### config.mk
export PLATFORM = ihp-sg13g2
export DESIGN_NAME = conv_tile_sched
export DESIGN_NICKNAME = d
export VERILOG_FILES = /design/src/rtl/conv_tile_sched.sv
export SDC_FILE = /design/constraint.sdc
export NUM_CORES = 1
export LEC_CHECK = 0
export ABC_AREA = 1
export BUFFER_PORTS_ARGS = -buffer_cell sg13g2_buf_2
export CAP_MARGIN = 20
export CORE_ASPECT_RATIO = 1.2
export CORE_UTILIZATION = 40
export CTS_BUF_LIST = sg13g2_buf_2 sg13g2_buf_4 sg13g2_buf_8
export CTS_CLUSTER_DIAMETER = 50
export DETAILED_ROUTE_END_ITERATION = 12
export RECOVER_POWER = 50
export SETUP_SLACK_MARGIN = 0.3
export SLEW_MARGIN = 40
export SYNTH_ARGS = -nofsm -noshare
export SYNTH_HDL_FRONTEND = slang
export SYNTH_SLANG_ARGS = --single-unit
### constraint.sdc
create_clock -name sys_clk -period 1.2 [get_ports sys_clk]
set_input_delay 0.36 -clock sys_clk [delete_from_list [all_inputs] [get_ports sys_clk]]
set_output_delay 0.36 -clock sys_clk [all_outputs]
set_load 0.01 [all_outputs]
### src/rtl/conv_tile_sched.sv
// Purpose : sequences one 3x3 RGB convolution pass over a tile buffer: pixel load, then window sweep.
// Latency : tile write address appears 1 cycle after a pixel accept; window origin advances 1 cycle after a handshake.
// Backpressure: pix_valid bubbles stall the load; win_ready=0 holds the window origin; abort returns to IDLE.
//
// Ports:
//   sys_clk, sys_rst_n          clock, asynchronous active-low reset
//   start, abort                frame control (start sampled in IDLE only; abort wins over everything)
//   pix_valid / pix_ready       raster pixel stream handshake
//   wr_en, wr_row, wr_col       registered tile-buffer write strobe and address
//   win_valid / win_ready       window origin handshake to the convolution engine
//   win_row, win_col, win_last  window top-left origin, final-window marker
//   busy, done, frame_cnt       status to top-level control
module conv_tile_sched #(
  parameter int IMG_W = 6,
  parameter int IMG_H = 6,
  parameter int K     = 3,
  parameter int AW    = 3
) (
  input  logic          sys_clk,
  input  logic          sys_rst_n,
  input  logic          start,
  input  logic          abort,
  input  logic          pix_valid,
  output logic          pix_ready,
  output logic          wr_en,
  output logic [AW-1:0] wr_row,
  output logic [AW-1:0] wr_col,
  output logic          win_valid,
  input  logic          win_ready,
  output logic [AW-1:0] win_row,
  output logic [AW-1:0] win_col,
  output logic          win_last,
  output logic          busy,
  output logic          done,
  output logic [7:0]    frame_cnt
);

  localparam int NPIX = IMG_W * IMG_H;
  localparam int PW   = $clog2(NPIX + 1);

  localparam logic [PW-1:0] PIX_LAST = PW'(NPIX - 1);
  localparam logic [AW-1:0] COL_MAX  = AW'(IMG_W - 1);
  localparam logic [AW-1:0] WROW_MAX = AW'(IMG_H - K);
  localparam logic [AW-1:0] WCOL_MAX = AW'(IMG_W - K);

  typedef enum logic [2:0] {
    S_IDLE   = 3'd0,
    S_LOAD   = 3'd1,
    S_SETTLE = 3'd2,
    S_CONV   = 3'd3,
    S_DONE   = 3'd4
  } state_t;

  state_t state, state_nxt;

  logic [PW-1:0] pix_cnt;
  logic [AW-1:0] pix_row;
  logic [AW-1:0] pix_col;

  logic start_go;
  logic pix_acc;
  logic win_hs;
  logic last_pix;
  logic win_at_last;

  // Qualified events; abort suppresses every side effect in its cycle.
  assign start_go    = (state == S_IDLE) && start && !abort;
  assign pix_acc     = (state == S_LOAD) && pix_valid && !abort;
  assign win_hs      = (state == S_CONV) && win_ready && !abort;
  assign last_pix    = (pix_cnt == PIX_LAST);
  assign win_at_last = (win_row == WROW_MAX) && (win_col == WCOL_MAX);

  always_ff @(posedge sys_clk or negedge sys_rst_n) begin
    if (!sys_rst_n) begin
      state <= S_IDLE;
    end else begin
      state <= state_nxt;
    end
  end

  // Next state plus Moore outputs. Outputs are decoded from the state
  // register only, so pix_valid/win_ready never reach an output combinationally.
  always_comb begin
    state_nxt = state;
    pix_ready = 1'b0;
    win_valid = 1'b0;
    busy      = 1'b1;
    done      = 1'b0;
    win_last  = 1'b0;
    unique case (state)
      S_IDLE: begin
        busy = 1'b0;
        if (start) state_nxt = S_LOAD;
      end
      S_LOAD: begin
        pix_ready = 1'b1;
        if (pix_valid && last_pix) state_nxt = S_SETTLE;
      end
      S_SETTLE: begin
        state_nxt = S_CONV;
      end
      S_CONV: begin
        win_valid = 1'b1;
        win_last  = win_at_last;
        if (win_ready && win_at_last) state_nxt = S_DONE;
      end
      S_DONE: begin
        done      = 1'b1;
        state_nxt = S_IDLE;
      end
      default: begin
        state_nxt = S_IDLE;
      end
    endcase
    if (abort) state_nxt = S_IDLE;
  end

  // Pixel raster counter and window origin counter, both column fastest.
  always_ff @(posedge sys_clk or negedge sys_rst_n) begin
    if (!sys_rst_n) begin
      pix_cnt <= '0;
      pix_row <= '0;
      pix_col <= '0;
      win_row <= '0;
      win_col <= '0;
    end else if (start_go) begin
      pix_cnt <= '0;
      pix_row <= '0;
      pix_col <= '0;
      win_row <= '0;
      win_col <= '0;
    end else begin
      if (pix_acc) begin
        pix_cnt <= pix_cnt + PW'(1);
        if (pix_col == COL_MAX) begin
          pix_col <= '0;
          pix_row <= pix_row + AW'(1);
        end else begin
          pix_col <= pix_col + AW'(1);
        end
      end
      if (win_hs) begin
        if (win_col == WCOL_MAX) begin
          win_col <= '0;
          win_row <= (win_row == WROW_MAX) ? '0 : win_row + AW'(1);
        end else begin
          win_col <= win_col + AW'(1);
        end
      end
    end
  end

  // Write strobe is one cycle behind the accept and carries that pixel's address.
  always_ff @(posedge sys_clk or negedge sys_rst_n) begin
    if (!sys_rst_n) begin
      wr_en  <= 1'b0;
      wr_row <= '0;
      wr_col <= '0;
    end else begin
      wr_en <= pix_acc;
      if (pix_acc) begin
        wr_row <= pix_row;
        wr_col <= pix_col;
      end
    end
  end

  // Frame counted as DONE is left; an abort in DONE leaves the count untouched.
  always_ff @(posedge sys_clk or negedge sys_rst_n) begin
    if (!sys_rst_n) begin
      frame_cnt <= 8'd0;
    end else if ((state == S_DONE) && !abort) begin
      frame_cnt <= frame_cnt + 8'd1;
    end
  end

endmodule

==> summary.md, run 1 <==
| Metric | Value |
|---|---|
| PD cells | 843 nW/um^2 |
| CTS sink count | 36 |
| Post-Route Setup TNS | 0 ns |
| Clock slew at reported path FFs | 0.04 ns |
| CTS tree | done |
| Highest ir drop seen on vdd | 10.9 mV |
| I/O pin total | 32 |
| Worst path required time | 0.84 ns |
| DRC | 0 |
| Largest family of logic cells by synthesized area | simple AND/OR/NAND/NOR gates |
| Min cycle time layout | 1.17 ns |
| Routed WL per cell | 20.1 um |
| Final instance area | 4390 um^2 |
| DP Wirelength | 4.15 mm |
| Placed inst area | 3590 um^2 |
| Row count | 25 |
| CP Cell Sequence | buf_1, nor2_2, buf_2, nand2_2, buf_2 |
| Crit share post-route | 97.8% |
| Final wirelength | 5.83 mm |
| Final Hold Fails | 0 |
| Most used cell, CP | buf_2 |
| Share of cells above drive strength 1 | 36.6% |
| Worst setup EP type | primary output |
| Critical R2R Launch | state[2]$_DFFE_PN0P_ |
| Drt first-iter violations | 76 |
| F_max | 852 MHz |
| CTS root buffer | buf_4 |
| Beginning of the worst hold path | wr_col[2]$_DFFE_PN0P_ |
| Synth cell types | 26 |
| Skew final | 0.00622 ns |
| Setup slack, reg-to-reg | 0.12 ns |
| Reg-to-Reg End | wr_col[1]$_DFFE_PN0P_ |
| Mux cell area share after synthesis | 1.14% |
| Critical Path Max Stage Delay | 0.20 ns |
| Simple-Gate Fraction of Synth Area | 27.8% |
| Final #Nets | 292 |
| Well tap count | 0 |
| Grt total ovfl | 0 |
| Die H | 133 um |
| DR vias/cell | 5.25 |
| Port Buffers | 31 |
| Static Leak | 234 nW |
| Starting Density | 41.6% |
| Slowest CP cell | dfrbpq_2 |
| Register area share after synthesis | 55.3% |
| WHS Endpoint | wr_col[2]$_DFFE_PN0P_ |
| TritonCTS Buffers | 9 |
| Slew headroom | 91.0% |
| Die ar. | 15500 um^2 |
| Max-fanout violation count | 0 |
| WP data arrival | 0.81 ns |
| Post-DRT Antenna Nets | 0 |
| XOR/XNOR Fraction of Synth Area | 3.64% |
| Global-route wire length before repair | 9.20 mm |
| Mapped Area | 3190 um^2 |
| Outcome | finished, final reports clean |
| Maximum number of pins on one net before global-route repair | 9 |
| RSZ-0062 raised after global routing | true |
| Global Route Usage Sum | 5.42% |
| Core Area | 7670 um^2 |
| Post-synthesis compound-gate area fraction | 5.97% |
| Final GP Congestion | 0.471 |
| Clock Latency Late Sink | 0.23 ns |
| Vias in the first global route | 1527 |
| Endpoints failing setup | 0 |
| Diodes inserted | 0 |
| H-tree levels | 3 |
| Vias | 1522 |
| Clock tree buffer depth | 2 |
| Width of the die | 117 um |
| Hold Path Class | reg -> reg |
| Post-Synthesis Net Count | 202 |
| Worst Hold Depth | 2 |
| Slew Limit Fails | 0 |
| Yosys warning count | 1 |
| WS Path Type | reg -> out |
| Slew @ Worst Pin | 0.225 ns |
| Initial DRT Pass Iterations | 4 |
| Synth Instances | 196 |
| Final core occ | 57.3% |
| Initial antenna violation count | 0 |
| Worst Path Max Fanout | 4 |
| Worst Reg2Reg Path Length in Cells | 7 |
| Avg Cell Area, Syn | 16.3 um^2 |
| Critical Path Source Type | flop |
| Max-cap violations | 0 |
| Area growth from synthesis to layout | 37.6% |
| Yosys reg bits | 36 |
==> worst max path at each step <==
stage	startpoint	to	slack, ns	cells after the start
finish	state[1]$_DFFE_PN0P_	busy	0.03	5
global route	state[1]$_DFFE_PN0P_	busy	-0.05	5
CTS	state[0]$_DFFE_PN0P_	win_last	0.02	4
detailed placement	abort	win_row[2]$_DFFE_PN0P_	0.02	8
global placement	abort	win_row[2]$_DFFE_PN0P_	0.02	7
floorplan	abort	win_row[2]$_DFFE_PN0P_	0.24	7
==> metrics by stage <==
| stage | std cells | hold WS, ns | power (mW) | worst slack (ns) |
|---|---|---|---|---|
| finish | 290 | 0.297 | 3.70 | 0.0263 |
| global route | 290 | 0.315 | 3.90 | -0.0452 |
| CTS | 266 | 0.291 | 3.50 | 0.0202 |
| detailed placement | 237 | 0.286 | 2.81 | 0.0152 |
| global placement | 237 | 0.283 | 2.79 | 0.0218 |
| floorplan | 196 | 0.285 | 2.54 | 0.241 |
==> area by class of cell <==
class	count	area [um^2]
Clock inverter	4	21.8
Sequential cell	36	1790
Fill cell	426	3270
Multi-Input combinational cell	133	1350
Clock buffer	11	149
Timing Repair Buffer	83	909
Inverter	23	171
==> repair_timing <==
action	in CTS	in global routing
setup buffers	14	24
cloned	0	0
hold buffers	0	0
endpoints found under the setup margin	47	60
gates resized for setup	30	36
pin swaps	8	16
==> critical path, delay by kind of cell, from the launching register on <==
kind,cells,cell delay (ns)
buffers and inverters,3,0.26
DFF,1,0.20
and+or+nand+nor,2,0.13
==> synthesized netlist by cell type <==
library cell	count	area share (%)
nor2_1	27	6.1
nand4_1	4	1.4
xor2_1	6	2.7
nand3_1	14	4.0
buf_4	1	0.45
nor2b_1	5	1.4
inv_1	20	3.4
nor2_2	2	0.68
o21ai_1	12	3.4
a21o_1	2	0.80
buf_2	2	0.57
nor2b_2	4	1.6
a22oi_1	1	0.34
and2_1	1	0.28
nor3_2	3	1.5
nand2_1	29	6.6
and3_1	1	0.40
inv_4	3	1.0
a21oi_1	5	1.4
nand2b_1	3	0.85
buf_8	1	0.74
nand2_2	2	0.68
nor3_1	8	2.3
dfrbpq_1	36	55
xnor2_1	2	0.91
mux2_1	2	1.1
==> state kept, by name (all words and copies together), names as in the netlist <==
name	cells
frame_cnt	8
pix_cnt	6
pix_col	3
pix_row	3
state	3
win_col	3
win_row	3
wr_col	3
wr_en	1
wr_row	3
==> cell usage in the layout, fill, tap and decap left out, types with 3 or more instances in the layout <==
cell type   n
o21ai_1    12
nor3_1      4
buf_2      19
a21oi_2     3
buf_1      48
nor2_2     10
buf_8      16
buf_4      11
nor2b_2     6
nor2_1     19
nor2b_1     3
nand2b_1    3
xor2_1      6
nand4_1     4
dfrbpq_1   20
inv_1      21
inv_2       3
nand2_2    12
nor3_2      7
dfrbpq_2   16
nand2_1    19
nand3_1    14
==> layer usage <==
metal	part of all wire, %	vias to the layer above	global-route usage (%)	wire length, um
Metal5	0	-	0	0
Metal4	0.33	0	0	19
Metal3	40	10	8.06	2350
Metal2	59	668	14.5	3470
Metal1	-	844	-	-
==> cell families after synthesis <==
kind of cell	after synthesis
and+or+nand+nor	103
DFF	36
buffers and inverters	27
xor gates and xnor gates	8
AOI/OAI and AO/OA	20
muxes	2
==> power by group <==
group	switching [mW]	internal, mW
sequential	0.138	2.00
combinational	0.436	0.531
clock	0.282	0.316
No activity file was read; power rests on OpenSTA's default activity.
==> run 2: changes to the inputs <==
--- a/config.mk
+++ b/config.mk
@@ -9,10 +9,11 @@
 export BUFFER_PORTS_ARGS = -buffer_cell sg13g2_buf_2
 export CAP_MARGIN = 20
 export CORE_ASPECT_RATIO = 1.2
-export CORE_UTILIZATION = 40
+export CORE_UTILIZATION = 57
 export CTS_BUF_LIST = sg13g2_buf_2 sg13g2_buf_4 sg13g2_buf_8
 export CTS_CLUSTER_DIAMETER = 50
 export DETAILED_ROUTE_END_ITERATION = 12
+export PLACE_DENSITY = 0.83
 export RECOVER_POWER = 50
 export SETUP_SLACK_MARGIN = 0.3
 export SLEW_MARGIN = 40
==> constraint.sdc (replaced) <==
create_clock -name sys_clk -period 1.3 [get_ports sys_clk]
set_input_delay 0.39 -clock sys_clk [delete_from_list [all_inputs] [get_ports sys_clk]]
set_output_delay 0.39 -clock sys_clk [all_outputs]
set_load 0.01 [all_outputs]
==> run 2 against run 1 <==
Final area shrank 7.1%. Global-route usage rose by 1.4 points. Via count up 2.6%. Largest cell class unchanged. Die area is 22% lower.
==> summary.md, run 2 (same netlist as run 1, synthesis figures left out) <==
| Metric | Value |
|---|---|
| Skew final | 0.00928 ns (+0.00306 ns) |
| F_max | 827 MHz |
| Clock tree buffer depth | 2 (unchanged) |
| Static Leak | 109 nW (-53%) |
| Global-route wire length before repair | 8.95 mm (-2.7%) |
| Final Hold Fails | 0 (unchanged) |
| Final #Nets | 277 (-5.1%) |
| Outcome | finished, final reports clean |
| Min cycle time layout | 1.21 ns |
| Slew headroom | 90.2% (-0.80 points) |
| Worst path required time | 0.91 ns (+0.07 ns) |
| Commonest non-fill, non-tap cells in the layout | 35 x buf_1, 30 x dfrbpq_1, 26 x buf_2 |
| Starting Density | 59.4% (+18 points) |
| CTS root buffer | buf_4 |
| Final wirelength | 6.08 mm (+4.2%) |
| Drt first-iter violations | 103 (+36%) |
| Crit share post-route | 93.0% |
| GRT busiest layer | Metal2 |
| Die ar. | 12100 um^2 (-22%) |
| Grt total ovfl | 0 (unchanged) |
| Maximum number of pins on one net before global-route repair | 9 (unchanged) |
| Well tap count | 0 (unchanged) |
| DRC | 0 (unchanged) |
| H-tree levels | 3 (unchanged) |
| Post-Route Setup TNS | 0 ns (unchanged) |
| Hold Path Class | reg -> reg |
| TritonCTS Buffers | 9 (unchanged) |
| Metal3 global-route usage | 9.59% (+1.5 points) |
| Worst Path Max Fanout | 5 (+1) |
| PD cells | 802 nW/um^2 (-4.8%) |
| Grt Metal4 use | 0% (unchanged) |
| Number of flip-flops under the largest register name | 8 (unchanged) |
| Regs by FF count | frame_cnt (8), pix_cnt (6) |
| Initial antenna violation count | 0 (unchanged) |
| Slew @ Worst Pin | 0.245 ns (+0.0200 ns) |
| Vias in the first global route | 1464 (-4.1%) |
| Diodes inserted | 0 (unchanged) |
| Largest register by flop count | frame_cnt |
| Worst path buffer plus inverter count | 2 (-1) |
| Row count | 21 (-16%) |
| DR vias/cell | 5.72 (+8.9%) |
| WP data arrival | 0.82 ns (about the same) |
| Clock slew at reported path FFs | 0.05 ns (about the same) |
| CP Cell Sequence | inv_4, nor3_2, and3_1, buf_2 |
| Slew Limit Fails | 0 (unchanged) |
| Routed WL per cell | 22.3 um (+11%) |
| CTS sink count | 36 (unchanged) |
| Global Route Usage Sum | 6.79% (+1.4 points) |
| Max-fanout violation count | 0 (unchanged) |
| Pwr Total | 3.27 mW (-12%) |
| Slowest CP cell | dfrbpq_2 |
| Core Area | 5370 um^2 (-30%) |
| Port Buffers | 31 (unchanged) |
| Area growth from synthesis to layout | 27.7% |
| Initial DRT Pass Iterations | 4 (unchanged) |
| Endpoints failing setup | 0 (unchanged) |
| Width of the die | 103 um (-11%) |
| Die H | 117 um (-12%) |
| DP Wirelength | 3.96 mm (-4.4%) |
| Metal2 Use GR | 18.8% (+4.2 points) |
| Post-DRT Antenna Nets | 0 (unchanged) |
| CTS tree | done |
| Clock Latency Late Sink | 0.22 ns (about the same) |
| Max-cap violations | 0 (unchanged) |
| Final core occ | 75.9% (+19 points) |
| I/O pin total | 32 (unchanged) |
| Final GP Congestion | 0.501 (+6.5%) |
| Critical Path Source Type | flop |
| Vias | 1561 (+2.6%) |
| Highest ir drop seen on vdd | 7.94 mV (-27%) |
| Share of cells above drive strength 1 | 31.1% (-5.4 points) |
| RSZ-0062 raised after global routing | true |
| Worst setup EP type | primary output |
| Commonest non-fill, non-tap cell in the layout | buf_1 |
| # fillers | 230 (-46%) |
| WS Path Type | reg -> out |
| Critical Path Max Stage Delay | 0.23 ns (+0.03 ns) |
| Delay-heaviest family, CP | simple AND/OR/NAND/NOR gates |
[run 2: through the flow]
| step | hold WS [ns] | area, um^2 | std cells | worst slack (ns) |
|---|---|---|---|---|
| final | 0.293 | 4080 | 273 | 0.0908 |
| after global routing | 0.318 | 4080 | 273 | 0.0347 |
| after CTS | 0.298 | 3800 | 260 | 0.102 |
| after detailed placement | 0.282 | 3510 | 235 | 0.0121 |
| after global placement | 0.279 | 3510 | 235 | 0.0440 |
| after floorplan | 0.285 | 3200 | 196 | 0.298 |
[run 2: cell type report]
class | count | area [um^2] | area share (%)
clock buffer | 9 | 131 | 3.20
clock inverter | 4 | 21.8 | 0.534
inverter | 23 | 156 | 3.83
multi-input combinational | 133 | 1330 | 32.5
sequential | 36 | 1770 | 43.5
timing repair buffer | 68 | 668 | 16.4
[run 2: where the power goes]
group	switching (mW)	internal [mW]
Sequential	0.139	1.84
Combinational	0.388	0.386
Clock	0.259	0.263
Total	0.786	2.48
[run 2: timing repair]
item | in CTS | in global routing
hold buffers | 0 | 0
cloned | 0 | 0
endpoints found under the setup margin | 25 | 38
pin swaps | 9 | 15
setup buffers | 12 | 13
resized for setup | 18 | 34
[run 2: metal layers]
layer	vias to the layer above	routed length [um]
Metal1	812	-
Metal2	711	3530
Metal3	38	2350
Metal5	-	0
Metal4	0	198
[run 2: worst register-to-register path, stage delays in order, from the launching register on]
cell and delay, ns:
dfrbpq_2 0.22, nor3_2 0.14, buf_1 0.10, buf_1 0.06
nand3_1 0.14, buf_8 0.14, nor2b_2 0.09, o21ai_1 0.09
nor2b_1 0.08
[run 2: final timing paths]
check | slack [ns] | cells after the start | start | endpoint
max in group asynchronous | 0.50 | 2 | sys_rst_n | frame_cnt[1]$_DFFE_PN0P_
min reg2reg | 0.29 | 2 | wr_row[2]$_DFFE_PN0P_ | wr_row[2]$_DFFE_PN0P_
min in group asynchronous | 0.51 | 1 | sys_rst_n | state[1]$_DFFE_PN0P_
max | 0.09 | 4 | state[1]$_DFFE_PN0P_ | win_last
min | 0.29 | 2 | wr_row[2]$_DFFE_PN0P_ | wr_row[2]$_DFFE_PN0P_
max reg2reg | 0.11 | 8 | state[1]$_DFFE_PN0P_ | pix_cnt[4]$_DFFE_PN0P_
==> run 3: changes to the inputs <==
--- a/config.mk
+++ b/config.mk
@@ -8,12 +8,14 @@
 export ABC_AREA = 1
 export BUFFER_PORTS_ARGS = -buffer_cell sg13g2_buf_2
 export CAP_MARGIN = 20
+export CELL_PAD_IN_SITES_DETAIL_PLACEMENT = 0
+export CELL_PAD_IN_SITES_GLOBAL_PLACEMENT = 1
 export CORE_ASPECT_RATIO = 1.2
-export CORE_UTILIZATION = 57
+export CORE_UTILIZATION = 45
 export CTS_BUF_LIST = sg13g2_buf_2 sg13g2_buf_4 sg13g2_buf_8
 export CTS_CLUSTER_DIAMETER = 50
 export DETAILED_ROUTE_END_ITERATION = 12
-export PLACE_DENSITY = 0.83
+export PLACE_DENSITY_LB_ADDON = 0.1
 export RECOVER_POWER = 50
 export SETUP_SLACK_MARGIN = 0.3
 export SLEW_MARGIN = 40
==> run 3 against run 2 <==
Die area up 18%. Clock skew is 0.0020 ns lower. Utilization down 17 points. Critical path type unchanged. Critical endpoint unchanged. Highest routed layer unchanged.
==> summary.md, run 3 (same netlist as run 1, synthesis figures left out) <==
| Metric | Value |
|---|---|
| Outcome | finished, final reports clean |
| DR vias/cell | 5.55 (-3.0%) |
| Min cycle time layout | 1.21 ns (-0.00278 ns) |
| Post-Route Setup TNS | 0 ns (unchanged) |
| Highest ir drop seen on vdd | 5.15 mV (-35%) |
| Clock Latency Late Sink | 0.23 ns (about the same) |
| Wire length on Metal3 | 2.51 mm (+6.8%) |
| Vias in the first global route | 1500 (+2.5%) |
| DRC | 0 (unchanged) |
| WS Path Type | reg -> out |
| Final Hold Fails | 0 (unchanged) |
| Worst path buffer plus inverter count | 1 (-1) |
| WP data arrival | 0.82 ns (about the same) |
| PD cells | 813 nW/um^2 (+1.4%) |
| Slew headroom | 90.3% (about the same) |
| Maximum number of pins on one net before global-route repair | 9 (unchanged) |
| Regs by FF count | frame_cnt (8), pix_cnt (6) |
| DP Wirelength | 4.35 mm (+9.9%) |
| # fillers | 407 (+77%) |
| Post-DRT Antenna Nets | 0 (unchanged) |
| Delay-heaviest family, CP | simple AND/OR/NAND/NOR gates |
| Starting Density | 46.1% (-13 points) |
| Share of cells above drive strength 1 | 31.0% (-0.17 points) |
| Initial antenna violation count | 0 (unchanged) |
| Max-cap violations | 0 (unchanged) |
| Core Area | 6920 um^2 (+29%) |
| Die H | 127 um (+8.8%) |
| WL Metal2 | 3.72 mm (+5.6%) |
| Row count | 24 (+14%) |
| Hold Path Class | reg -> reg |
| Width of the die | 112 um (+8.3%) |
| Setup slack, reg-to-reg | 0.10 ns (about the same) |
| RSZ-0062 raised after global routing | true |
| Worst Reg2Reg Path Length in Cells | 9 (+1) |
| Worst slack, placed | 0.0895 ns (+0.0774 ns) |
| Commonest non-fill, non-tap cells in the layout | 44 x buf_1, 32 x dfrbpq_1, 29 x buf_2 |
| Multi-input gate area in the final layout | 1340 um^2 (+0.82%) |
| Well tap count | 0 (unchanged) |
| Worst setup EP type | primary output |
| Commonest non-fill, non-tap cell in the layout | buf_1 |
| Clock tree buffer depth | 2 (unchanged) |
| Grt total ovfl | 0 (unchanged) |
| CTS sink count | 36 (unchanged) |
| Static Leak | 195 nW (+78%) |
| Skew final | 0.00728 ns (-0.00200 ns) |
| Final Non-Filler Cells | 281 (+2.9%) |
| Metal4 routed WL | 123 um (-38%) |
| Final GP Congestion | 0.470 (-6.4%) |
| Critical R2R Launch | state[1]$_DFFE_PN0P_ |
| Critical Path Source Type | flop |
| F_max | 829 MHz (+0.23%) |
| Global Route Usage Sum | 6.06% (-0.73 points) |
| Clock slew at reported path FFs | 0.04 ns (about the same) |
| Post-cts hold buffer count | 0 (unchanged) |
| Pwr Total | 3.30 mW (+0.78%) |
| Final wirelength | 6.36 mm (+4.6%) |
| Hold WS | 0.295 ns (+0.00171 ns) |
| Slowest CP cell | dfrbpq_1 |
| Worst path depth | 4 (unchanged) |
| Crit path to | win_last |
| Final #Nets | 285 (+2.9%) |
| H-tree levels | 3 (unchanged) |
| Die ar. | 14200 um^2 (+18%) |
| Area growth from synthesis to layout | 26.9% |
| CTS root buffer | buf_4 |
| Worst Path Max Fanout | 4 (-1) |
| Register area | 1770 um^2 (-0.20%) |
| Max-fanout violation count | 0 (unchanged) |
| Diodes inserted | 0 (unchanged) |
| Slew Limit Fails | 0 (unchanged) |
| CP Cell Sequence | nand2_1, nor2_2, and3_1, buf_2 |
| Vias | 1559 (-0.13%) |
| Critical Path Max Stage Delay | 0.22 ns (about the same) |
| Slew @ Worst Pin | 0.244 ns (-0.000614 ns) |
| Largest register by flop count | frame_cnt |
| Endpoints failing setup | 0 (unchanged) |
| Setup WS post-layout | 0.0936 ns (+0.00278 ns) |
| Number of flip-flops under the largest register name | 8 (unchanged) |
| Port Buffers | 31 (unchanged) |
| Drt first-iter violations | 87 (-16%) |
| I/O pin total | 32 (unchanged) |
| Routed WL per cell | 22.6 um (+1.6%) |
| Worst path required time | 0.91 ns (about the same) |
| Crit share post-route | 92.8% (-0.21 points) |
| CTS tree | done |
| CP startpoint | win_row[0]$_DFFE_PN0P_ |
| Initial DRT Pass Iterations | 4 (unchanged) |
| TritonCTS Buffers | 9 (unchanged) |
| Cells after DPL | 236 (+0.43%) |
| Global-route wire length before repair | 9.14 mm (+2.2%) |
| Reg-to-Reg End | pix_row[2]$_DFFE_PN0P_ |
## run 3: cell count changes in the layout (fill, tap and decap cells not counted), sizes merged
cell | before | now
buf | 77 | 85
## run 3: tightest hold or removal path: stages (launching register included)
cell      delay (ns)
dfrbpq_1        0.18
a21oi_1         0.05
a21oi_1         0.03
## run 3: timing repair
action	in CTS	in global routing
setup endpoints to repair	21	39
hold endpoints to repair	0	0
gates resized for setup	24	20
pin swaps	9	9
setup buffers	14	18
## run 3: cell type report
class / count / share of cell area [%]
Clock buffer: 9 / 3.22
Multi-Input combinational cell: 133 / 33.0
Timing Repair Buffer: 76 / 15.9
Sequential cell: 36 / 43.7
Clock inverter: 4 / 0.537
Inverter: 23 / 3.63
## run 3: how the worst min path moves through the flow
stage,slack [ns],cells past startpoint,from,end
after floorplan,0.29,2,pix_cnt[1]$_DFFE_PN0P_,pix_cnt[1]$_DFFE_PN0P_
after global placement,0.28,2,wr_row[2]$_DFFE_PN0P_,wr_row[2]$_DFFE_PN0P_
after detailed placement,0.28,1,win_col[2]$_DFFE_PN0P_,win_col[2]$_DFFE_PN0P_
after CTS,0.30,2,frame_cnt[2]$_DFFE_PN0P_,frame_cnt[2]$_DFFE_PN0P_
after global routing,0.32,2,wr_col[2]$_DFFE_PN0P_,wr_col[2]$_DFFE_PN0P_
final,0.29,2,frame_cnt[2]$_DFFE_PN0P_,frame_cnt[2]$_DFFE_PN0P_
## run 3: stage by stage
step           util, %  cell area [um^2]
3_3_place_gp      50.8              3520
5_1_grt           58.5              4050
2_1_floorplan        -              3200
4_1_cts           55.7              3860
3_5_place_dp      50.8              3520
6_report          58.5              4050
## run 3: layer usage
metal   global-route usage [%]  vias to the layer above  part of all wire (%)
Metal1                       -                      827                     -
Metal3                    8.87                       32                    40
Metal2                    16.4                      700                    59
Metal5                       0                        -                     0
Metal4                       0                        0                   1.9
## run 3: where the power goes
part	internal, mW	total (mW)	switching, mW
Sequential	1.83	1.96	0.129
Combinational	0.382	0.807	0.425
Clock	0.263	0.525	0.262
Total	2.48	3.30	0.816
